The PDK used here is IHP SG13G2 with a modified .lib file: the timing, capacitance and power values were changed, while the .lef, .gds and wire RC files are unchanged. All results below are for the modified .lib, and differ from what the original PDK gives.

==> src/rtl/ram_burst_pkg.sv <==
// Shared constants and types for the 64x8 RAM burst initiator.
package ram_burst_pkg;

  localparam int unsigned DEPTH  = 64;
  localparam int unsigned AW     = 6;
  localparam int unsigned DW     = 8;
  localparam int unsigned SKID   = 2;
  localparam int unsigned MEM_AW = 7;
  localparam int unsigned CNT_W  = $clog2(SKID + 1);
  localparam int unsigned PTR_W  = (SKID > 1) ? $clog2(SKID) : 1;
  localparam int unsigned OCC_W  = CNT_W + 1;

  typedef enum logic [1:0] {
    IDLE  = 2'd0,
    WRITE = 2'd1,
    READ  = 2'd2
  } state_e;

  typedef struct packed {
    logic          last;
    logic [DW-1:0] data;
  } rd_beat_t;

endpackage

==> src/rtl/ram_rsp_skid.sv <==
// Small FIFO holding read-return beats so the RAM can be read ahead of client backpressure.
module ram_rsp_skid
  import ram_burst_pkg::*;
(
  input  logic             clk,
  input  logic             reset,
  input  logic             push_i,
  input  rd_beat_t         push_beat_i,
  input  logic             pop_i,
  output rd_beat_t         head_o,
  output logic [CNT_W-1:0] count_o
);

  rd_beat_t         mem_q [SKID];
  logic [PTR_W-1:0] wr_ptr_q;
  logic [PTR_W-1:0] rd_ptr_q;
  logic [CNT_W-1:0] count_q;

  function automatic logic [PTR_W-1:0] ptr_inc(input logic [PTR_W-1:0] p);
    return (32'(p) == SKID - 1) ? '0 : p + PTR_W'(1);
  endfunction

  // Storage is cleared on reset so the head reads as zero afterwards.
  always_ff @(posedge clk) begin
    if (reset) begin
      for (int unsigned i = 0; i < SKID; i++) begin
        mem_q[i] <= '0;
      end
      wr_ptr_q <= '0;
      rd_ptr_q <= '0;
      count_q  <= '0;
    end else begin
      if (push_i) begin
        mem_q[wr_ptr_q] <= push_beat_i;
        wr_ptr_q        <= ptr_inc(wr_ptr_q);
      end
      if (pop_i) begin
        rd_ptr_q <= ptr_inc(rd_ptr_q);
      end
      count_q <= count_q + CNT_W'(push_i) - CNT_W'(pop_i);
    end
  end

  assign head_o  = mem_q[rd_ptr_q];
  assign count_o = count_q;

endmodule

==> src/rtl/ram_burst_master.sv <==
// Burst initiator for the 64x8 single-port RAM: command port, write-beat stream,
// read-beat stream with backpressure absorbed by a credit-limited return buffer.
module ram_burst_master
  import ram_burst_pkg::*;
(
  input  logic              clk,
  input  logic              reset,
  input  logic              cmd_valid,
  output logic              cmd_ready,
  input  logic              cmd_write,
  input  logic [AW-1:0]     cmd_addr,
  input  logic [AW-1:0]     cmd_len,
  input  logic              wr_valid,
  output logic              wr_ready,
  input  logic [DW-1:0]     wr_data,
  output logic              rd_valid,
  input  logic              rd_ready,
  output logic [DW-1:0]     rd_data,
  output logic              rd_last,
  output logic              busy,
  output logic              mem_write_en,
  output logic [MEM_AW-1:0] mem_addr,
  output logic [DW-1:0]     mem_data_in,
  input  logic [DW-1:0]     mem_data_out
);

  state_e           state_q, state_d;
  logic [AW-1:0]    addr_q, addr_d;
  logic [AW-1:0]    cnt_q, cnt_d;
  logic             inflight_q, inflight_d;
  logic             last_q, last_d;
  logic [AW-1:0]    mem_addr_q, mem_addr_d;
  logic [DW-1:0]    mem_data_q, mem_data_d;
  logic             mem_we_c;

  rd_beat_t         skid_head;
  rd_beat_t         push_beat;
  logic [CNT_W-1:0] skid_count;
  logic             pop_c;
  logic [OCC_W-1:0] occ_c;
  logic             can_issue_c;

  always_ff @(posedge clk) begin
    if (reset) begin
      state_q    <= IDLE;
      addr_q     <= '0;
      cnt_q      <= '0;
      inflight_q <= 1'b0;
      last_q     <= 1'b0;
      mem_addr_q <= '0;
      mem_data_q <= '0;
    end else begin
      state_q    <= state_d;
      addr_q     <= addr_d;
      cnt_q      <= cnt_d;
      inflight_q <= inflight_d;
      last_q     <= last_d;
      mem_addr_q <= mem_addr_d;
      mem_data_q <= mem_data_d;
    end
  end

  // Buffer slots already claimed, with a beat leaving this cycle handed back.
  assign pop_c       = rd_valid && rd_ready;
  assign occ_c       = OCC_W'(skid_count) + OCC_W'(inflight_q) - OCC_W'(pop_c);
  assign can_issue_c = (occ_c < OCC_W'(SKID));

  always_comb begin
    state_d    = state_q;
    addr_d     = addr_q;
    cnt_d      = cnt_q;
    inflight_d = 1'b0;
    last_d     = last_q;
    mem_addr_d = mem_addr_q;
    mem_data_d = mem_data_q;
    mem_we_c   = 1'b0;
    unique case (state_q)
      IDLE: begin
        if (cmd_valid && cmd_ready) begin
          addr_d  = cmd_addr;
          cnt_d   = cmd_len;
          state_d = cmd_write ? WRITE : READ;
        end
      end
      WRITE: begin
        if (wr_valid) begin
          mem_we_c   = 1'b1;
          mem_addr_d = addr_q;
          mem_data_d = wr_data;
          addr_d     = addr_q + AW'(1);
          cnt_d      = cnt_q - AW'(1);
          if (cnt_q == '0) state_d = IDLE;
        end
      end
      READ: begin
        if (can_issue_c) begin
          mem_addr_d = addr_q;
          addr_d     = addr_q + AW'(1);
          cnt_d      = cnt_q - AW'(1);
          inflight_d = 1'b1;
          last_d     = (cnt_q == '0);
          if (cnt_q == '0) state_d = IDLE;
        end
      end
      default: state_d = IDLE;
    endcase
  end

  assign push_beat = '{last: last_q, data: mem_data_out};

  ram_rsp_skid u_skid (
    .clk         (clk),
    .reset       (reset),
    .push_i      (inflight_q),
    .push_beat_i (push_beat),
    .pop_i       (pop_c),
    .head_o      (skid_head),
    .count_o     (skid_count)
  );

  assign rd_valid     = (skid_count != '0);
  assign rd_data      = rd_valid ? skid_head.data : '0;
  assign rd_last      = rd_valid && skid_head.last;
  assign wr_ready     = (state_q == WRITE);
  // A read still in flight in IDLE must land before another burst may start.
  assign cmd_ready    = (state_q == IDLE) && (skid_count == '0) && !inflight_q;
  assign busy         = (state_q != IDLE) || (skid_count != '0) || inflight_q;
  assign mem_write_en = mem_we_c;
  assign mem_addr     = {1'b0, mem_addr_d};
  assign mem_data_in  = mem_data_d;

endmodule

==> config.mk <==
export PLATFORM = ihp-sg13g2
export DESIGN_NAME = ram_burst_master
export DESIGN_NICKNAME = d
export VERILOG_FILES = /design/src/rtl/ram_burst_pkg.sv /design/src/rtl/ram_rsp_skid.sv /design/src/rtl/ram_burst_master.sv
export SDC_FILE = /design/constraint.sdc
export NUM_CORES = 1
export LEC_CHECK = 0
export BUFFER_PORTS_ARGS = -buffer_cell sg13g2_buf_4
export CORE_MARGIN = 22
export CORE_UTILIZATION = 50
export CTS_CLUSTER_DIAMETER = 100
export DETAILED_ROUTE_END_ITERATION = 8
export LIB_FILES = /design/modified/sg13g2_stdcell_typ_1p20V_25C.lib
export PLACE_DENSITY_LB_ADDON = 0.2
export REMOVE_ABC_BUFFERS = 1
export SLEW_MARGIN = 25
export SYNTH_ARGS = -nofsm -noshare
export SYNTH_HDL_FRONTEND = slang
export SYNTH_SLANG_ARGS = --single-unit
export TNS_END_PERCENT = 5
==> constraint.sdc <==
create_clock -name clk -period 1.35 [get_ports clk]
set_input_delay 0.135 -clock clk [delete_from_list [all_inputs] [get_ports clk]]
set_output_delay 0.135 -clock clk [all_outputs]
set_load 0.01 [all_outputs]
==> ihp-sg13g2_excerpts/config.mk <==
# From ihp-sg13g2/config.mk (excerpt)
# The design's config.mk overrides what is set with ?=.
export DONT_USE_CELLS += \
sg13g2_lgcp_1 \
sg13g2_sighold \
sg13g2_slgcp_1 \
sg13g2_dfrbp_2
export MIN_ROUTING_LAYER    ?= Metal2
export MAX_ROUTING_LAYER    ?= Metal5
==> ihp-sg13g2_excerpts/tech.lef <==
# From ihp-sg13g2/lef/sg13g2_tech.lef (excerpt)
LAYER Metal1
  TYPE ROUTING ;
  DIRECTION HORIZONTAL ;
  PITCH 0.42 ;
  WIDTH 0.16 ;
END Metal1
LAYER Metal2
  TYPE ROUTING ;
  DIRECTION VERTICAL ;
  PITCH 0.48 ;
  WIDTH 0.20 ;
END Metal2
LAYER Metal3
  TYPE ROUTING ;
  DIRECTION HORIZONTAL ;
  PITCH 0.42 ;
  WIDTH 0.20 ;
END Metal3
LAYER Metal4
  TYPE ROUTING ;
  DIRECTION VERTICAL ;
  PITCH 0.48 ;
  WIDTH 0.20 ;
END Metal4
LAYER Metal5
  TYPE ROUTING ;
  DIRECTION HORIZONTAL ;
  PITCH 0.42 ;
  WIDTH 0.20 ;
END Metal5
# From ihp-sg13g2/lef/sg13g2_stdcell.lef (excerpt)
SITE CoreSite
  CLASS CORE ;
  SIZE 0.48 BY 3.78 ;
END CoreSite
==> ihp-sg13g2_excerpts/setRC.tcl <==
# From ihp-sg13g2/setRC.tcl (excerpt)
# kohm/um and pF/um, for estimates until the routed wires are extracted.
set_layer_rc -layer Metal2 -resistance 2.53519E-03 -capacitance 1.69121E-04
set_layer_rc -layer Metal3 -resistance 1.54329E-03 -capacitance 1.82832E-04
set_layer_rc -layer Metal4 -resistance 6.31424E-04 -capacitance 1.66454E-04
set_layer_rc -layer Metal5 -resistance 6.84051E-04 -capacitance 8.57431E-05
set_wire_rc -signal -resistance 2.07259E-03 -capacitance 1.73072E-04
set_wire_rc -clock -resistance 2.48603E-03 -capacitance 1.44812E-04
==> ihp-sg13g2_excerpts/modified/cells.lib <==
/* modified .lib (not the original values) */
/* Excerpt of the modified library that the flow read. It holds, for a selection of cell families,
   the type with the most instances after synthesis of run 1. Some cells of the worst setup path
   after synthesis of run 1 are included. Some of that path's arcs have their delay table, with only
   the index points near the path's slews and loads. Where several tables fit an arc's edges, the
   slowest sets its delay; tables that set no delay on this path are left out. Further tables are
   examples, with their first few index points only. Everything else is left out. */
/* /design/modified/sg13g2_stdcell_typ_1p20V_25C.lib (modified) */
library (sg13g2_stdcell_typ_1p20V_25C) {
  delay_model : table_lookup;
  capacitive_load_unit (1,pf);
  leakage_power_unit : "1pW";
  time_unit : "1ns";
  voltage_unit : "1V";
  input_threshold_pct_fall : 50;
  input_threshold_pct_rise : 50;
  nom_voltage : 1.2;
  output_threshold_pct_fall : 50;
  output_threshold_pct_rise : 50;
  slew_lower_threshold_pct_fall : 20;
  slew_lower_threshold_pct_rise : 20;
  slew_upper_threshold_pct_fall : 80;
  slew_upper_threshold_pct_rise : 80;
  power_lut_template (POWER_7x7ds1) {
    variable_1 : input_transition_time;
    variable_2 : total_output_net_capacitance;
  }
  lu_table_template (TIMING_DELAY_7x7ds1) {
    variable_1 : input_net_transition;
    variable_2 : total_output_net_capacitance;
  }
  power_lut_template (passive_POWER_7x1ds1) {
    variable_1 : input_transition_time;
  }
  cell (sg13g2_a21oi_1) {
    area : 9.072;
    cell_leakage_power : 56.0937;
    pin (Y) {
      direction : "output";
      function : "!((A1*A2)+B1)";
      internal_power () {
        related_pin : "B1";
        rise_power (POWER_7x7ds1) {
          index_1 ("0.0186, 0.0966");
          index_2 ("0.001, 0.0234");
          values ( \
            "0.00218273, 0.00261823", \
            "0.00212488, 0.00237601" \
          );
        }
      }
    }
    pin (A1) {
      direction : "input";
      capacitance : 0.0029235;
    }
    pin (A2) {
      direction : "input";
      capacitance : 0.00295801;
    }
    pin (B1) {
      direction : "input";
      capacitance : 0.00279194;
    }
  }
  cell (sg13g2_a221oi_1) {
    area : 14.5152;
    pin (Y) {
      direction : "output";
      function : "!((A1*A2)+(B1*B2)+C1)";
      timing () {
        related_pin : "C1";
        timing_sense : negative_unate;
        timing_type : combinational;
        when : "(!A1 * !A2 * B1 * !B2)";
        cell_rise (TIMING_DELAY_7x7ds1) {
          index_1 ("0.0186, 0.0966");
          index_2 ("0.001, 0.0234");
          values ( \
            "0.0705691, 0.264347", \
            "0.103511, 0.301809" \
          );
        }
      }
    }
    pin (A1) {
      direction : "input";
      capacitance : 0.00287755;
    }
    pin (A2) {
      direction : "input";
      capacitance : 0.0029124;
    }
    pin (B1) {
      direction : "input";
      capacitance : 0.00283679;
    }
    pin (B2) {
      direction : "input";
      capacitance : 0.00292997;
    }
    pin (C1) {
      direction : "input";
      capacitance : 0.00277022;
    }
  }
  cell (sg13g2_and2_1) {
    area : 9.072;
    cell_leakage_power : 89.4465;
    pin (X) {
      direction : "output";
      function : "(A*B)";
      timing () {
        related_pin : "B";
        timing_sense : positive_unate;
        timing_type : combinational;
        cell_fall (TIMING_DELAY_7x7ds1) {
          index_1 ("0.0186, 0.0966");
          index_2 ("0.001, 0.0234");
          values ( \
            "0.0915528, 0.175768", \
            "0.145075, 0.230975" \
          );
        }
      }
    }
    pin (A) {
      direction : "input";
      capacitance : 0.00244086;
    }
    pin (B) {
      direction : "input";
      capacitance : 0.00243468;
    }
  }
  cell (sg13g2_buf_1) {
    area : 7.2576;
    cell_leakage_power : 76.1187;
    pin (X) {
      direction : "output";
      function : "A";
    }
    pin (A) {
      direction : "input";
      capacitance : 0.00230866;
    }
  }
  cell (sg13g2_buf_8) {
    area : 23.5872;
    pin (X) {
      direction : "output";
      function : "A";
      timing () {
        related_pin : "A";
        timing_sense : positive_unate;
        timing_type : combinational;
        cell_rise (TIMING_DELAY_7x7ds1) {
          index_1 ("0.0966, 0.174, 0.3294");
          index_2 ("0.001, 0.1872");
          values ( \
            "0.103983, 0.186141", \
            "0.131286, 0.215624", \
            "0.170767, 0.260059" \
          );
        }
      }
    }
    pin (A) {
      direction : "input";
      capacitance : 0.0087371;
    }
  }
  cell (sg13g2_dfrbpq_1) {
    area : 48.9888;
    cell_leakage_power : 423.728;
    pin (Q) {
      direction : "output";
      function : "IQ";
      timing () {
        related_pin : "CLK";
        timing_sense : non_unate;
        timing_type : rising_edge;
        cell_fall (TIMING_DELAY_7x7ds1) {
          index_1 ("0.0186, 0.0966");
          index_2 ("0.001, 0.0234");
          values ( \
            "0.145028, 0.196571", \
            "0.18038, 0.232042" \
          );
        }
      }
    }
    pin (CLK) {
      direction : "input";
      capacitance : 0.00401604;
      internal_power () {
        rise_power (passive_POWER_7x1ds1) {
          index_1 ("0.0186, 0.0966, 0.174");
          values ( \
            "0.0151341, 0.0146049, 0.0146411" \
          );
        }
      }
    }
    pin (D) {
      direction : "input";
      capacitance : 0.00205845;
    }
    pin (RESET_B) {
      direction : "input";
      capacitance : 0.00737566;
    }
    ff (IQ,IQN) {
      clear : "RESET_B'";
      clocked_on : "CLK";
      next_state : "D";
    }
  }
  cell (sg13g2_inv_1) {
    area : 5.4432;
    cell_leakage_power : 27.7214;
    pin (Y) {
      direction : "output";
      function : "!(A)";
      timing () {
        related_pin : "A";
        timing_sense : negative_unate;
        timing_type : combinational;
        cell_rise (TIMING_DELAY_7x7ds1) {
          index_1 ("0.0186, 0.0966");
          index_2 ("0.001, 0.0234");
          values ( \
            "0.0248833, 0.102725", \
            "0.0481984, 0.154129" \
          );
        }
      }
    }
    pin (A) {
      direction : "input";
      capacitance : 0.00364166;
    }
  }
  cell (sg13g2_mux2_1) {
    area : 18.144;
    cell_leakage_power : 110.853;
    pin (X) {
      direction : "output";
      function : "(!S*A0)+(S*A1)";
    }
    pin (A0) {
      direction : "input";
      capacitance : 0.00383716;
    }
    pin (A1) {
      direction : "input";
      capacitance : 0.00398076;
    }
    pin (S) {
      direction : "input";
      capacitance : 0.00696943;
    }
  }
  cell (sg13g2_mux2_2) {
    area : 19.9584;
    pin (X) {
      direction : "output";
      function : "(!S*A0)+(S*A1)";
      timing () {
        related_pin : "S";
        timing_sense : negative_unate;
        timing_type : combinational;
        when : "(A0 * !A1)";
        cell_fall (TIMING_DELAY_7x7ds1) {
          index_1 ("0.0186, 0.0966, 0.174");
          index_2 ("0.001, 0.0468");
          values ( \
            "0.225544, 0.336361", \
            "0.272577, 0.38375", \
            "0.30262, 0.413519" \
          );
        }
      }
    }
    pin (A0) {
      direction : "input";
      capacitance : 0.00382547;
    }
    pin (A1) {
      direction : "input";
      capacitance : 0.00396787;
    }
    pin (S) {
      direction : "input";
      capacitance : 0.00695821;
    }
  }
  cell (sg13g2_nand2_1) {
    area : 7.2576;
    cell_leakage_power : 42.2477;
    pin (Y) {
      direction : "output";
      function : "!(A*B)";
      timing () {
        related_pin : "A";
        timing_sense : negative_unate;
        timing_type : combinational;
        cell_rise (TIMING_DELAY_7x7ds1) {
          index_1 ("0.0186, 0.0966");
          index_2 ("0.001, 0.0234");
          values ( \
            "0.0297606, 0.113787", \
            "0.0572543, 0.169662" \
          );
        }
      }
      internal_power () {
        related_pin : "B";
        rise_power (POWER_7x7ds1) {
          index_1 ("0.0186, 0.0966, 0.174");
          index_2 ("0.001, 0.0234");
          values ( \
            "0.00257032, 0.00276473", \
            "0.00236931, 0.00258536", \
            "0.0025226, 0.0025041" \
          );
        }
      }
    }
    pin (A) {
      direction : "input";
      capacitance : 0.00274163;
    }
    pin (B) {
      direction : "input";
      capacitance : 0.00282921;
    }
  }
  cell (sg13g2_nor2_1) {
    area : 7.2576;
    cell_leakage_power : 38.1448;
    pin (Y) {
      direction : "output";
      function : "!(A+B)";
    }
    pin (A) {
      direction : "input";
      capacitance : 0.00443939;
    }
    pin (B) {
      direction : "input";
      capacitance : 0.00426183;
    }
  }
  cell (sg13g2_nor2b_2) {
    area : 12.7008;
    pin (Y) {
      direction : "output";
      function : "!(A+!B_N)";
      timing () {
        related_pin : "B_N";
        timing_sense : positive_unate;
        timing_type : combinational;
        cell_fall (TIMING_DELAY_7x7ds1) {
          index_1 ("0.0186, 0.0966, 0.174");
          index_2 ("0.001, 0.0468, 0.078");
          values ( \
            "0.0630446, 0.116799, 0.149315", \
            "0.096156, 0.150855, 0.183433", \
            "0.118334, 0.174289, 0.206949" \
          );
        }
      }
    }
    pin (A) {
      direction : "input";
      capacitance : 0.00828061;
    }
    pin (B_N) {
      direction : "input";
      capacitance : 0.00391349;
    }
  }
  cell (sg13g2_o21ai_1) {
    area : 9.072;
    cell_leakage_power : 97.5128;
    pin (Y) {
      direction : "output";
      function : "!((A1+A2)*B1)";
      timing () {
        related_pin : "A1";
        timing_sense : negative_unate;
        timing_type : combinational;
        cell_rise (TIMING_DELAY_7x7ds1) {
          index_1 ("0.0186, 0.0966");
          index_2 ("0.001, 0.0234, 0.039");
          values ( \
            "0.0848887, 0.284006, 0.42035", \
            "0.121092, 0.325161, 0.461863" \
          );
        }
      }
    }
    pin (A1) {
      direction : "input";
      capacitance : 0.00374242;
    }
    pin (A2) {
      direction : "input";
      capacitance : 0.00370807;
    }
    pin (B1) {
      direction : "input";
      capacitance : 0.00356269;
    }
  }
  cell (sg13g2_or2_1) {
    area : 9.072;
    cell_leakage_power : 67.788;
    pin (X) {
      direction : "output";
      function : "(A+B)";
      timing () {
        related_pin : "A";
        timing_sense : positive_unate;
        timing_type : combinational;
        cell_rise (TIMING_DELAY_7x7ds1) {
          index_1 ("0.0186, 0.0966");
          index_2 ("0.001, 0.0234, 0.039");
          values ( \
            "0.0603124, 0.130905, 0.177378", \
            "0.100078, 0.17123, 0.21776" \
          );
        }
      }
    }
    pin (A) {
      direction : "input";
      capacitance : 0.00308594;
    }
    pin (B) {
      direction : "input";
      capacitance : 0.0028714;
    }
  }
  cell (sg13g2_tiehi) {
    area : 7.2576;
    cell_leakage_power : 26.1297;
    pin (L_HI) {
      direction : "output";
      function : "1";
    }
  }
  cell (sg13g2_xnor2_1) {
    area : 14.5152;
    cell_leakage_power : 103.227;
    pin (Y) {
      direction : "output";
      function : "!(A^B)";
      timing () {
        related_pin : "A";
        timing_sense : non_unate;
        timing_type : combinational;
        cell_rise (TIMING_DELAY_7x7ds1) {
          index_1 ("0.0186, 0.0966");
          index_2 ("0.001, 0.0234, 0.039");
          values ( \
            "0.0772425, 0.264709, 0.392413", \
            "0.116352, 0.310388, 0.438608" \
          );
        }
      }
    }
    pin (A) {
      direction : "input";
      capacitance : 0.0081516;
    }
    pin (B) {
      direction : "input";
      capacitance : 0.00737805;
    }
  }
}
(results with the modified .lib)
==> Use of the excerpt's cells after synthesis of run 1 <==
{ "synth_cell_usage": {"columns": ["cell", "count", "total_area_um2"], "rows": [
  ["nand2_1", 63, 457.2],
  ["dfrbpq_1", 53, 2596.4],
  ["a21oi_1", 25, 226.8],
  ["and2_1", 21, 190.5],
  ["nor2_1", 21, 152.4],
  ["o21ai_1", 18, 163.3],
  ["buf_1", 15, 108.9],
  ["mux2_1", 12, 217.7],
  ["inv_1", 9, 49.0],
  ["a221oi_1", 8, 116.1],
  ["mux2_2", 6, 119.8],
  ["buf_8", 5, 117.9],
  ["xnor2_1", 3, 43.5],
  ["or2_1", 2, 18.1],
  ["nor2b_2", 1, 12.7],
  ["tiehi", 1, 7.3],
  ["types not in the excerpt (16)", 64, 771.0],
  ["all cells", 327, 5368.7]
]} }

==> Slew, load and delay along the worst setup path after synthesis of run 1 <==
OpenSTA, ideal clock, no wires.
{ "synth_launch": {"path_kind": "flip-flop to flip-flop", "launch_clock_arrival_ns": 0.0000} }
{ "synth_path_arcs": {"columns": ["cell", "arc", "edges", "input_slew_ns", "fanout", "load_cap_pF", "cell_delay_ns"], "rows": [
  ["dfrbpq_1", "CLK to Q", "rise to fall", 0.0000, 1, 0.0171, 0.1736],
  ["buf_16", "A to X", "fall to fall", 0.0570, 9, 0.0403, 0.0981],
  ["nor2b_2", "B_N to Y", "fall to fall", 0.0275, 2, 0.0124, 0.0802],
  ["and2_1", "B to X", "fall to fall", 0.0333, 1, 0.0086, 0.1303],
  ["buf_8", "A to X", "fall to fall", 0.0561, 10, 0.0679, 0.1162],
  ["a221oi_1", "C1 to Y", "fall to rise", 0.0462, 2, 0.0116, 0.1747],
  ["buf_8", "A to X", "rise to rise", 0.2463, 10, 0.0589, 0.1766],
  ["mux2_2", "S to X", "rise to fall", 0.0569, 2, 0.0124, 0.2762],
  ["and2_1", "B to X", "fall to fall", 0.0718, 1, 0.0021, 0.1321]
]} }
{ "synth_path_end": {"t_arrival_ns": 1.3581, "required_time_ns": 1.2358, "setup_slack_ns": -0.1222} }

(results with the modified .lib)
==> results.md, run 1 <==
- Run status: complete, but fails checks
- Violations in the final reports: negative setup slack
- Number of CTS-inserted buffers: 9
- Worst setup path startpoint: state_q[1]$_SDFFE_PP0P_
- Kind of path behind the tightest hold check: in2reg
- Share of the clock period used by the worst path after layout: 122%
- Die Wd: between 100 and 150 microns
- Well-Tap Cells: 0
- Summed negative setup slack over all endpoints: -3010 ps
- Setup slack of the worst register-to-register path: -140 ps
- Hold WS: roughly 58 ps
- Number of global-route vias before repair: approximately 2700
- Boundary pin count: 63
- Share of the synthesized area in compound gates (AO/OA/AOI/OAI): 14.1%
- Part of the Yosys area used for sequential elements: between 40% and 50%
- VDD IR max: 6.43 mV
- Peak Freq: around 610 MHz
- Endpoint type of the worst setup path: output pin
- LEAKAGE: ~140 nW
- Layout cell share with drive strength beyond 1: about 22%
- Critical path launch point type: flop
- XOR/XNOR share of the synthesized area: under 10%
- Starting Density: ~51%
- Crit-path slowest cell: sg13g2_mux2_2
- Core area: about 11000 sq um
- Worst slew margin: between 70 and 80%
- Number of max-cap violations: 0
- Worst slew pin tran: between 500 and 600 ps
- Layout-stage area growth over the synthesis result: 31.2%
- Iteration-0 DRC Markers: 149
- Total die area: 21800 sq um
- Least setup slack across all paths after layout: -298 ps
- Cell chosen for the clock root: sg13g2_buf_4
- Fin. max-slew vios: 0
- Final core area utilization: between 60% and 70%
- Row cnt: 27
- R2R Path End: addr_q[3]$_SDFFE_PP0P_
- Beginning of the worst register-to-register path: state_q[1]$_SDFFE_PP0P_
- Synthesized flop and latch total: 53
- Final #Nets: 521
- Number of antenna violations at the first check in global routing: 0
- Number of sinks on the clock net: 53
- Simple-Gate Fraction of Synth Area: between 20% and 30%
- Category of the critical setup timing path: reg2out
- Count of distinct cell types in the synthesized netlist: 32
- Drt first pass iters: 4
- Count of input and output buffers: 61
- First-pass GRT wire length: about 17 mm
- Number of placed instances with taps included: ~470
- Die Span Y: about 150 microns
- Final Setup Violations: 27
- Number of remaining DRC errors: 0
- Total power of the final layout: 4.75 mW
- Capturing element of the worst setup path: mem_addr[4]
- Most used flip-flop cell after synthesis: sg13g2_dfrbpq_1
- Setup repair after global routing missed its margin: true
- Biggest cell delay along the critical path: roughly 290 ps
- Routability Congestion: about 0.50
- Largest driver fanout on the critical path: 5
- Clock slew seen by the registers of the worst setup and hold paths: 70 ps
- Final standard cell count with taps included and fillers excluded: ~500
- Max-fanout violation count: 0
- Inserted Diodes: 0
- TritonCTS clock tree: done
- Number of levels the H-tree was split into: 3
- Wire per inst: approximately 21 microns
- Logic depth of the worst register-to-register path: 8
- Insertion delay to the later sink of the worst-skew pair: ~270 ps
- Arrival time at the worst endpoint: ~1500 ps
- Layout filler cell count: about 570
- Min Tclk post-route: 1650 ps
- Number of nets with antenna violations after detailed routing: 0
- Power per cell area: ~670 nW/um^2
- Total of warnings raised by yosys: 1
- Avg Vias per Cell: around 5.2
- Overflow after GRT: 0
- Largest family of logic cells by synthesized area: simple AND/OR/NAND/NOR gates
- Vias post-DR: 2560
- Detailed Route WL: about 10 mm
- Number of buffers between clock root and the deepest sink: 2
- Cells after synthesis: 327
- Multiplexer share of the synthesized area: 6.29%
- CTS Hold Bufs: 0
- Final setup skew: 5.66 ps
- Critical Path, Cell by Cell: nor2b_1, and2_1, a221oi_1, buf_2, mux2_2, buf_4
- Post-synth design cell area: 5370 sq um
- Fin. Hold Viols: 0
- CP Data Required Time: between 1000 and 1500 ps
- Post-synthesis area per instance: 16.4 sq um
- Overall global routing resource usage: 6.75%
- Half-perimeter wire length after placement: 8.38 mm
- Largest net degree at the start of global routing: 9
synth_stat cells (3+ instances only):
library cell / n / area share [%]
sg13g2_inv_1: 9 / 0.91
sg13g2_and2_1: 21 / 3.5
sg13g2_nor2_1: 21 / 2.8
sg13g2_buf_8: 5 / 2.2
sg13g2_nand2b_1: 14 / 2.4
sg13g2_nor3_1: 7 / 1.2
sg13g2_a21o_1: 17 / 4.0
sg13g2_mux2_2: 6 / 2.2
sg13g2_a21oi_1: 25 / 4.2
sg13g2_nand2_1: 63 / 8.5
sg13g2_nor2b_1: 5 / 0.84
sg13g2_buf_1: 15 / 2.0
sg13g2_xnor2_1: 3 / 0.81
sg13g2_mux2_1: 12 / 4.1
sg13g2_a221oi_1: 8 / 2.2
sg13g2_a22oi_1: 3 / 0.61
sg13g2_and3_1: 3 / 0.71
sg13g2_o21ai_1: 18 / 3.0
sg13g2_dfrbpq_1: 53 / 48
layout make-up:
type	count	area [sq um]	area share, %
clock buffers	12	174	2.47
inverters	9	49.0	0.696
multi-input cells	240	2400	34.1
flip-flops and latches	53	2600	37.0
tie cells	54	392	5.56
repair buffers	120	1430	20.2
stage by stage:
stage	area (sq um)	setup WS [ps]
CTS	7000	-331
finish	7040	-298
detailed placement	6760	-151
floorplan	5420	-1300
global placement	6760	-107
global route	7040	-426
cell usage in the layout, fill, tap and decap left out, types with 2 or more instances in the layout:
cell type         n
sg13g2_and2_1    20
sg13g2_mux2_1    12
sg13g2_inv_1      9
sg13g2_nor3_1     7
sg13g2_dfrbpq_1  49
sg13g2_tiehi     53
sg13g2_nand2b_1  13
sg13g2_nand3b_1   2
sg13g2_mux2_2     6
sg13g2_a22oi_1    3
sg13g2_a21oi_1   25
sg13g2_and3_1     3
sg13g2_buf_2     10
sg13g2_nand2_1   62
sg13g2_o21ai_1   18
sg13g2_nor4_1     2
sg13g2_nor2_1    21
sg13g2_dfrbpq_2   4
sg13g2_a21o_1    17
sg13g2_buf_1     41
sg13g2_xor2_1     2
sg13g2_a221oi_1   8
sg13g2_nor2b_2    2
sg13g2_nor2b_1    4
sg13g2_nand3_1    2
sg13g2_buf_4     77
sg13g2_buf_8      4
sg13g2_xnor2_1    3
sequential cells by signal, indices dropped and copies added, names as in the netlist, named ones only:
register         count
addr_q               6
cnt_q                6
inflight_q           1
last_q               1
mem_addr_q           6
mem_data_q           8
state_q              2
u_skid.count_o       2
u_skid.mem_q        18
u_skid.rd_ptr_q      1
u_skid.wr_ptr_q      1
routing by layer:
layer / wire (microns) / global-route usage, % / vias up / part of all wire, %
Metal4: 122 / 0 / 2 / 1.2
Metal2: 6320 / 19.3 / 1123 / 60
Metal1: - / - / 1404 / -
Metal3: 4030 / 9.02 / 31 / 38
Metal5: 6 / 0 / - / 0.057
repair_timing:
action	CTS	global route
cloned	0	0
setup endpoints to repair	40	38
hold endpoints to repair	0	0
setup buffers	2	0
pin swaps	5	2
resized for setup	12	11
report_power, final:
group / total [mW] / internal (mW) / switching, mW
combinational: 0.829 / 0.454 / 0.375
sequential: 3.15 / 3.09 / 0.0587
clock: 0.771 / 0.353 / 0.419
kinds of logic (layout without fill, tap and decap cells):
logic type             after synthesis  in the layout
buffers and inverters               32            141
AO/OA/AOI/OAI                       71             71
XOR/XNOR                             5              5
flip-flops                          53             53
AND/OR/NAND/NOR                    146            146
other                                2             54
multiplexers                        18             18
how the worst min path moves through the flow:
stage / cells after the start / slack, ps / endpoint / startpoint
2_1_floorplan: 1 / 190 / flop / reset
3_3_place_gp: 2 / 300 / u_skid.mem_q[1][2]$_SDFFCE_PN0P_ / u_skid.mem_q[1][2]$_SDFFCE_PN0P_
3_5_place_dp: 2 / 310 / u_skid.mem_q[0][5]$_SDFFCE_PN0P_ / u_skid.mem_q[0][5]$_SDFFCE_PN0P_
4_1_cts: 3 / 40 / u_skid.mem_q[0][1]$_SDFFCE_PN0P_ / mem_data_out[1]
5_1_grt: 3 / 30 / u_skid.mem_q[1][0]$_SDFFCE_PN0P_ / mem_data_out[0]
6_report: 3 / 60 / u_skid.mem_q[0][1]$_SDFFCE_PN0P_ / mem_data_out[1]
worst max-delay path, delay by kind of cell, from the launching register on:
kind / cells / cell delay, ps
compound gates: 1 / 220
buf+inv: 2 / 300
flops: 1 / 220
mux: 1 / 290
simple gates: 2 / 210
No activity file was read; power rests on OpenSTA's default activity.
==> inputs of run 2 (changes only) <==
CORE_UTILIZATION = 56   (was 50)
SYNTH_HIERARCHICAL = 1   (was default)
clock period = 1.7 ns   (was 1.35 ns; I/O delays follow)
(results with the modified .lib)
==> run 2 against run 1 <==
Net effect:
- the run still ends with negative setup slack unresolved
- first-iteration DRC count down 32%
- power is 0.20% higher
- core utilization increased by 7.2 points
- largest cell class unchanged
- largest power group unchanged
==> results.md, run 2 <==
- First-pass GRT wire length: 14.7 mm
- Post-synthesis area per instance: about 17 sq um
- Kind of path behind the tightest hold check: in2reg
- Setup repair after global routing missed its margin: true
- Part of the Yosys area used for sequential elements: between 40% and 50%
- Least setup slack across all paths after layout: -30.8 ps
- Die Span Y: between 100 and 150 microns
- TritonCTS clock tree: done
- VDD IR max: a little over 7 mV
- Half-perimeter wire length after placement: around 7.5 mm
- Layout-stage area growth over the synthesis result: 29.1%
- Arrival time at the worst endpoint: 1560 ps
- Most used flip-flop cell after synthesis: sg13g2_dfrbpq_1
- Worst slew margin: about 84%
- Inserted Diodes: 0
- Synthesized flop and latch total: 53
- Metal3 Wirelength: 3.82 mm
- Insertion delay to the later sink of the worst-skew pair: roughly 280 ps
- Final #Nets: between 400 and 500
- Regs by FF count: u_skid/mem_q: 18 flops, mem_data_q: 8 flops
- Most common library cell in the layout ignoring fill and taps: sg13g2_buf_4
- Number of global-route vias before repair: roughly 2400
- Number of antenna violations at the first check in global routing: 0
- Worst slew pin tran: slightly below 400 ps
- Peak Freq: 578 MHz
- Critical Path, Cell by Cell: o21ai_1, a21oi_2, o21ai_1, buf_4, mux2_2, buf_4
- Avg Vias per Cell: approximately 5.2
- Top post-synthesis cells by count: 53 x sg13g2_dfrbpq_1, 42 x sg13g2_nand2_1, 27 x sg13g2_a21oi_1, 21 x sg13g2_mux2_1, 20 x sg13g2_nor2b_1
- Total of warnings raised by yosys: 4
- Wire per inst: approximately 21 microns
- Wire length on Metal2: 5.43 mm
- Final Setup Violations: 9
- Number of levels the H-tree was split into: 3
- Net load switching power: between 1 and 1.5 mW
- Area of all placed cells without fillers: around 6700 sq um
- Number of sinks on the clock net: between 50 and 60
- Total die area: 19700 sq um
- Detailed Route WL: approximately 9.4 mm
- Launch point of the worst hold path: reset
- Boundary pin count: 63
- Number of max-cap violations: 0
- Reg with most FFs: u_skid/mem_q
- Row cnt: 25
- Final setup skew: a little under 6 ps
- LEAKAGE: 103 nW
- Category of the critical setup timing path: reg2out
- Combinational group share of total power: 27.7%
- Layout cell share with drive strength beyond 1: approximately a quarter
- Die Wd: 140 microns
- Overall global routing resource usage: approximately 6.7%
- Number of CTS-inserted buffers: 9
- Drt first pass iters: 4
- Routability Congestion: 0.497
- Post-synth design cell area: 5210 sq um
- Hold-critical path depth: 2
- Most frequent cell after synthesis: sg13g2_dfrbpq_1
- Number of buffers between clock root and the deepest sink: 2
- Clock slew seen by the registers of the worst setup and hold paths: approximately 70 ps
- Metal4 routed WL: 180 microns
- Logic depth of the worst register-to-register path: 11
- Beginning of the worst register-to-register path: u_skid/count_o[1]$_SDFF_PP0_
- Final standard cell count with taps included and fillers excluded: ~450
- Overflow after GRT: 0
- Largest register FFs: 18
- Cell-internal power: approximately 3.6 mW
- Clock power frac: about an eighth
- Biggest cell delay along the critical path: 280 ps
- CP Data Required Time: between 1500 and 2000 ps
- Cells after synthesis: about 300
- Min Tclk post-route: around 1700 ps
- Count of input and output buffers: 61
- Setup slack of the worst register-to-register path: -10 ps
- Well-Tap Cells: 0
- Share of the clock period used by the worst path after layout: 102%
- Number of nets with antenna violations after detailed routing: 0
- Power share of the sequential group: between 50% and 60%
- Fin. Hold Viols: 0
- Iteration-0 DRC Markers: 101
- Vias post-DR: about 2400
- Endpoint type of the worst setup path: output pin
- Starting Density: a little under three fifths
- Worst Hold End: mem_data_q[2]$_SDFF_PP0_
- Number of placed instances with taps included: 429
- Crit-path slowest cell: sg13g2_mux2_2
- Cell chosen for the clock root: sg13g2_buf_4
- Number of remaining DRC errors: 0
- Count of distinct cell types in the synthesized netlist: 32
- Largest net degree at the start of global routing: 9
- Max-fanout violation count: 0
- Biggest area consumer among synthesized cells: sg13g2_dfrbpq_1
- R2R Path End: addr_q[2]$_SDFFE_PP0P_
- Critical path launch point type: flop
- CTS Hold Bufs: 0
- Biggest area contributors in the synthesized netlist: sg13g2_dfrbpq_1 50%, sg13g2_mux2_1 7.3%, sg13g2_nand2_1 5.9%, sg13g2_a21oi_1 4.7%, sg13g2_nor2b_1 3.5%
- Violations in the final reports: negative setup slack
- Switching share of power: approximately a quarter
- Area after DPL: 6450 sq um
- Power per cell area: between 700 and 800 nW/um^2
- Top-area cell type share of the netlist area: 49.9%
- Largest driver fanout on the critical path: 6
- Most used cells in the layout excluding fill and tap cells: 74 x sg13g2_buf_4, 53 x sg13g2_tiehi, 50 x sg13g2_dfrbpq_1, 42 x sg13g2_nand2_1, 32 x sg13g2_buf_1
- Fin. max-slew vios: 0
- Core area: a little over 9000 sq um
- Run status: complete, but fails checks
run 2: cell count changes in the layout (fill, tap and decap cells not counted), sizes merged, moves of 3 or more:
cell / previous run / this run
or2: 2 / 6
nor2b: 6 / 21
buf: 132 / 112
nand2b: 14 / 5
nor2: 21 / 18
a221oi: 8 / 3
a22oi: 3 / 6
a21o: 17 / 1
and2: 21 / 12
nand2: 63 / 52
mux2: 18 / 27
a21oi: 25 / 37
nor3: 7 / 4
run 2: logic make-up after synthesis:
family          synth area share, %
simple gates                   20.9
compound gates                 12.8
flops                          49.9
buf+inv                        5.30
mux                            9.62
xor+xnor                       1.12
other cells                   0.418
run 2: final cells by class:
cell class / count / area [sq um]
flip-flops and latches: 53 / 2600
repair buffers: 100 / 1190
fillers: 422 / 2350
inverters: 9 / 49.0
clock buffers: 12 / 174
multi-input cells: 223 / 2320
tie cells: 54 / 392
run 2: critical path, delay by kind of cell, from the launching register on:
| family | cells | cell delay (ps) |
|---|---|---|
| flip-flops | 1 | 200 |
| buffers and inverters | 2 | 310 |
| AO/OA/AOI/OAI | 3 | 500 |
| multiplexers | 1 | 280 |
run 2: power by group through the flow:
stage	Combinational (mW)	Clock [mW]	Sequential, mW
after global placement	1.23	0	2.87
final	1.32	0.603	2.84
after floorplan	0.851	0	2.85
after detailed placement	1.26	0	2.88
after global routing	1.43	0.653	2.85
after CTS	1.28	0.615	2.83
run 2: routing by layer:
layer   share of wire, %  track usage [%]  up-vias
Metal1                 -                -     1303
Metal2                58             18.4     1014
Metal3                41             9.47       48
Metal4               1.9                0        0
Metal5                 0                0        -
run 2: repair_timing:
action	4_1_cts	5_1_grt
pin swaps	3	1
hold endpoints to repair	0	0
endpoints found under the setup margin	11	20
resized for setup	8	3
setup buffers	6	4
run 2: through the flow:
step | worst slack [ps] | hold slack [ps] | util [%] | power (mW) | TNS [ps]
3_5_place_dp | 66.2 | 309 | 71.1 | 4.13 | 0
5_1_grt | -147 | 50.8 | 74.1 | 4.94 | -1970
6_report | -30.8 | 69.8 | 74.1 | 4.76 | -161
2_1_floorplan | -347 | 220 | - | 3.70 | -6220
4_1_cts | -41.6 | 59.3 | 73.7 | 4.73 | -206
3_3_place_gp | 120 | 304 | 71.1 | 4.11 | 0
run 2: worst max-delay path by stage:
stage                            startpoint                    end  slack (ps)  depth (start not counted)
2_1_floorplan       state_q[1]$_SDFFE_PP0P_  cnt_q[1]$_SDFFE_PP0P_        -350                          4
3_3_place_gp   u_skid/count_o[0]$_SDFF_PP0_            mem_addr[0]         120                          6
3_5_place_dp   u_skid/count_o[0]$_SDFF_PP0_            mem_addr[0]          70                          6
4_1_cts        u_skid/count_o[1]$_SDFF_PP0_            mem_addr[0]         -40                          6
5_1_grt        u_skid/count_o[0]$_SDFF_PP0_            mem_addr[0]        -150                          6
6_report              inflight_q$_SDFF_PP0_            mem_addr[0]         -30                          6
==> inputs of run 3 (changes only) <==
SYNTH_HIERARCHICAL = default   (was 1)
(results with the modified .lib)
==> run 3 against run 2 <==
Net effect:
- the run now ends clean
- critical path depth is 2 higher
- first-iteration DRC count is 58% higher
- cell area is 4.6% higher
- sequential share of layout area is 1.7 points lower
- fmax is 2.0% higher
- core utilization is 2.3 points higher
- clock power is 1% higher
- critical endpoint is now mem_addr[4]
- largest cell class unchanged
- largest power group unchanged
- highest routed layer unchanged
==> results.md, run 3 (synthesized netlist as in run 1, its figures left out) <==
- Category of the critical setup timing path: reg2out
- Largest register FFs: 18
- Logic depth of the worst register-to-register path: 13
- Reg with most FFs: u_skid.mem_q
- Final #Nets: between 500 and 600
- Arrival time at the worst endpoint: 1530 ps
- Avg Vias per Cell: around 5.5
- Fin. Hold Viols: 0
- Most common library cell in the layout ignoring fill and taps: sg13g2_buf_4
- Area of the multi-input gates: 2400 sq um
- Beginning of the worst register-to-register path: u_skid.count_o[0]$_SDFF_PP0_
- Critical path launch point type: flop
- Share of the clock period used by the worst path after layout: 99.8%
- Area after DPL: roughly 6600 sq um
- Regs by FF count: u_skid.mem_q: 18 flops, mem_data_q: 8 flops
- Worst Hold End: u_skid.mem_q[0][3]$_SDFFCE_PN0P_
- Well-Tap Cells: 0
- R2R Path End: addr_q[1]$_SDFFE_PP0P_
- Inserted Diodes: 0
- Least setup slack across all paths after layout: 2.86 ps
- Clock slew seen by the registers of the worst setup and hold paths: approximately 70 ps
- Summed negative setup slack over all endpoints: 0 ps
- Number of antenna violations at the first check in global routing: 0
- Number of sinks on the clock net: 53
- LEAKAGE: 102 nW
- Overall global routing resource usage: between 7 and 8%
- Layout filler cell count: a little over 400
- Total power of the final layout: about 3.8 mW
- Worst slew pin tran: 273 ps
- Drt first pass iters: 4
- VDD IR max: a little over 6 mV
- Final core area utilization: 76.4%
- Number of levels the H-tree was split into: 3
- Metal3 Wirelength: 4.78 mm
- Final setup skew: between 8 and 9 ps
- Endpoint type of the worst setup path: output pin
- Most used cells in the layout excluding fill and tap cells: 73 x sg13g2_buf_4, 63 x sg13g2_nand2_1, 53 x sg13g2_tiehi, 49 x sg13g2_dfrbpq_1, 43 x sg13g2_buf_1
- Row cnt: 25
- TritonCTS clock tree: done
- Vias post-DR: ~2700
- Routability Congestion: just over 0.5
- Setup slack of the worst register-to-register path: 120 ps
- Run status: complete, no violations
- Worst setup slack before clock tree synthesis: between 100 and 150 ps
- Wire length on Metal2: about 5.6 mm
- Boundary pin count: 63
- Number of max-cap violations: 0
- Half-perimeter wire length after placement: just over 8 mm
- Final standard cell count with taps included and fillers excluded: ~480
- Largest net degree at the start of global routing: 9
- Setup repair after global routing missed its margin: true
- Max-fanout violation count: 0
- Area of all placed cells without fillers: between 7000 and 8000 sq um
- Number of global-route vias before repair: between 2000 and 3000
- Worst slew margin: ~89%
- Kind of path behind the tightest hold check: in2reg
- Fin. max-slew vios: 0
- Final Setup Violations: 0
- Largest driver fanout on the critical path: 8
- Metal4 routed WL: around 340 microns
- Number of CTS-inserted buffers: 9
- Cell chosen for the clock root: sg13g2_buf_4
- Starting Density: roughly three fifths
- Wire per inst: ~22 microns
- Number of nets with antenna violations after detailed routing: 0
- Number of buffers between clock root and the deepest sink: 2
- Layout cell share with drive strength beyond 1: a little over a fifth
- Die Wd: around 140 microns
- Hold-critical path depth: 3
- Number of placed instances with taps included: about 450
- Peak Freq: approximately 590 MHz
- Hold WS: approximately 85 ps
- Detailed Route WL: approximately 11 mm
- First-pass GRT wire length: roughly 17 mm
- Overflow after GRT: 0
- Layout-stage area growth over the synthesis result: 31.0%
- Die Span Y: about 140 microns
- Min Tclk post-route: roughly 1700 ps
- Count of input and output buffers: between 60 and 70
- Iteration-0 DRC Markers: 160
- Sequential Area: 2600 sq um
- Launch point of the worst hold path: mem_data_out[3]
- Core area: roughly 9200 sq um
- Total die area: around 20000 sq um
- CP Data Required Time: around 1500 ps
- Power per cell area: between 500 and 600 nW/um^2
- Insertion delay to the later sink of the worst-skew pair: 280 ps
- Number of remaining DRC errors: 0
-- run 3: cell count changes in the layout (fill, tap and decap cells not counted), sizes merged, moves of 3 or more --
cell    previous run  this run
a21o               1        17
mux2              27        18
nor3               4         7
a221oi             3         8
a21oi             37        25
or2                6         2
a22oi              6         3
nand2             52        63
nor2              18        21
nand2b             5        14
buf              112       128
nor2b             21         6
and2              12        21
-- run 3: area by class of cell --
cell class	instances	share of cell area [%]
inverters	9	0.723
flip-flops and latches	53	37.0
multi-input cells	240	34.1
repair buffers	116	20.1
clock buffers	12	2.48
tie cells	54	5.57
-- run 3: metal layers --
| layer | vias to the layer above | part of all wire, % | global-route usage, % |
|---|---|---|---|
| Metal5 | - | 0 | 0 |
| Metal4 | 0 | 3.2 | 0.0471 |
| Metal3 | 77 | 45 | 11.7 |
| Metal2 | 1177 | 52 | 19.3 |
| Metal1 | 1399 | - | - |
-- run 3: where the power goes --
| part | switching [mW] | internal, mW | total (mW) |
|---|---|---|---|
| combinational | 0.306 | 0.377 | 0.683 |
| clock | 0.330 | 0.280 | 0.610 |
| sequential | 0.0478 | 2.45 | 2.50 |
-- run 3: how the worst max path moves through the flow --
| stage | start | cells after the start | to |
|---|---|---|---|
| 6_report | u_skid.count_o[0]$_SDFF_PP0_ | 8 | mem_addr[4] |
| 5_1_grt | u_skid.count_o[1]$_SDFF_PP0_ | 7 | mem_addr[4] |
| 4_1_cts | u_skid.count_o[0]$_SDFF_PP0_ | 7 | mem_addr[2] |
| 3_5_place_dp | state_q[0]$_SDFFE_PP0P_ | 8 | cnt_q[2]$_SDFFE_PP0P_ |
| 3_3_place_gp | state_q[0]$_SDFFE_PP0P_ | 6 | mem_addr[1] |
| 2_1_floorplan | state_q[0]$_SDFFE_PP0P_ | 5 | mem_addr_q[0]$_SDFF_PP0_ |
-- run 3: critical path, stage by stage, from the launching register on --
cell and delay, ps:
sg13g2_dfrbpq_2 200, sg13g2_nor2b_2 130, sg13g2_nor2_2 60, sg13g2_a221oi_1 180, sg13g2_buf_2 150, sg13g2_buf_2 100, sg13g2_buf_8 90, sg13g2_mux2_2 250
sg13g2_buf_4 100
-- run 3: timing repair --
item	in CTS	in global routing
hold buffers	0	0
gates resized for setup	10	11
pin swaps	2	1
setup endpoints to repair	14	16
setup buffers	17	6
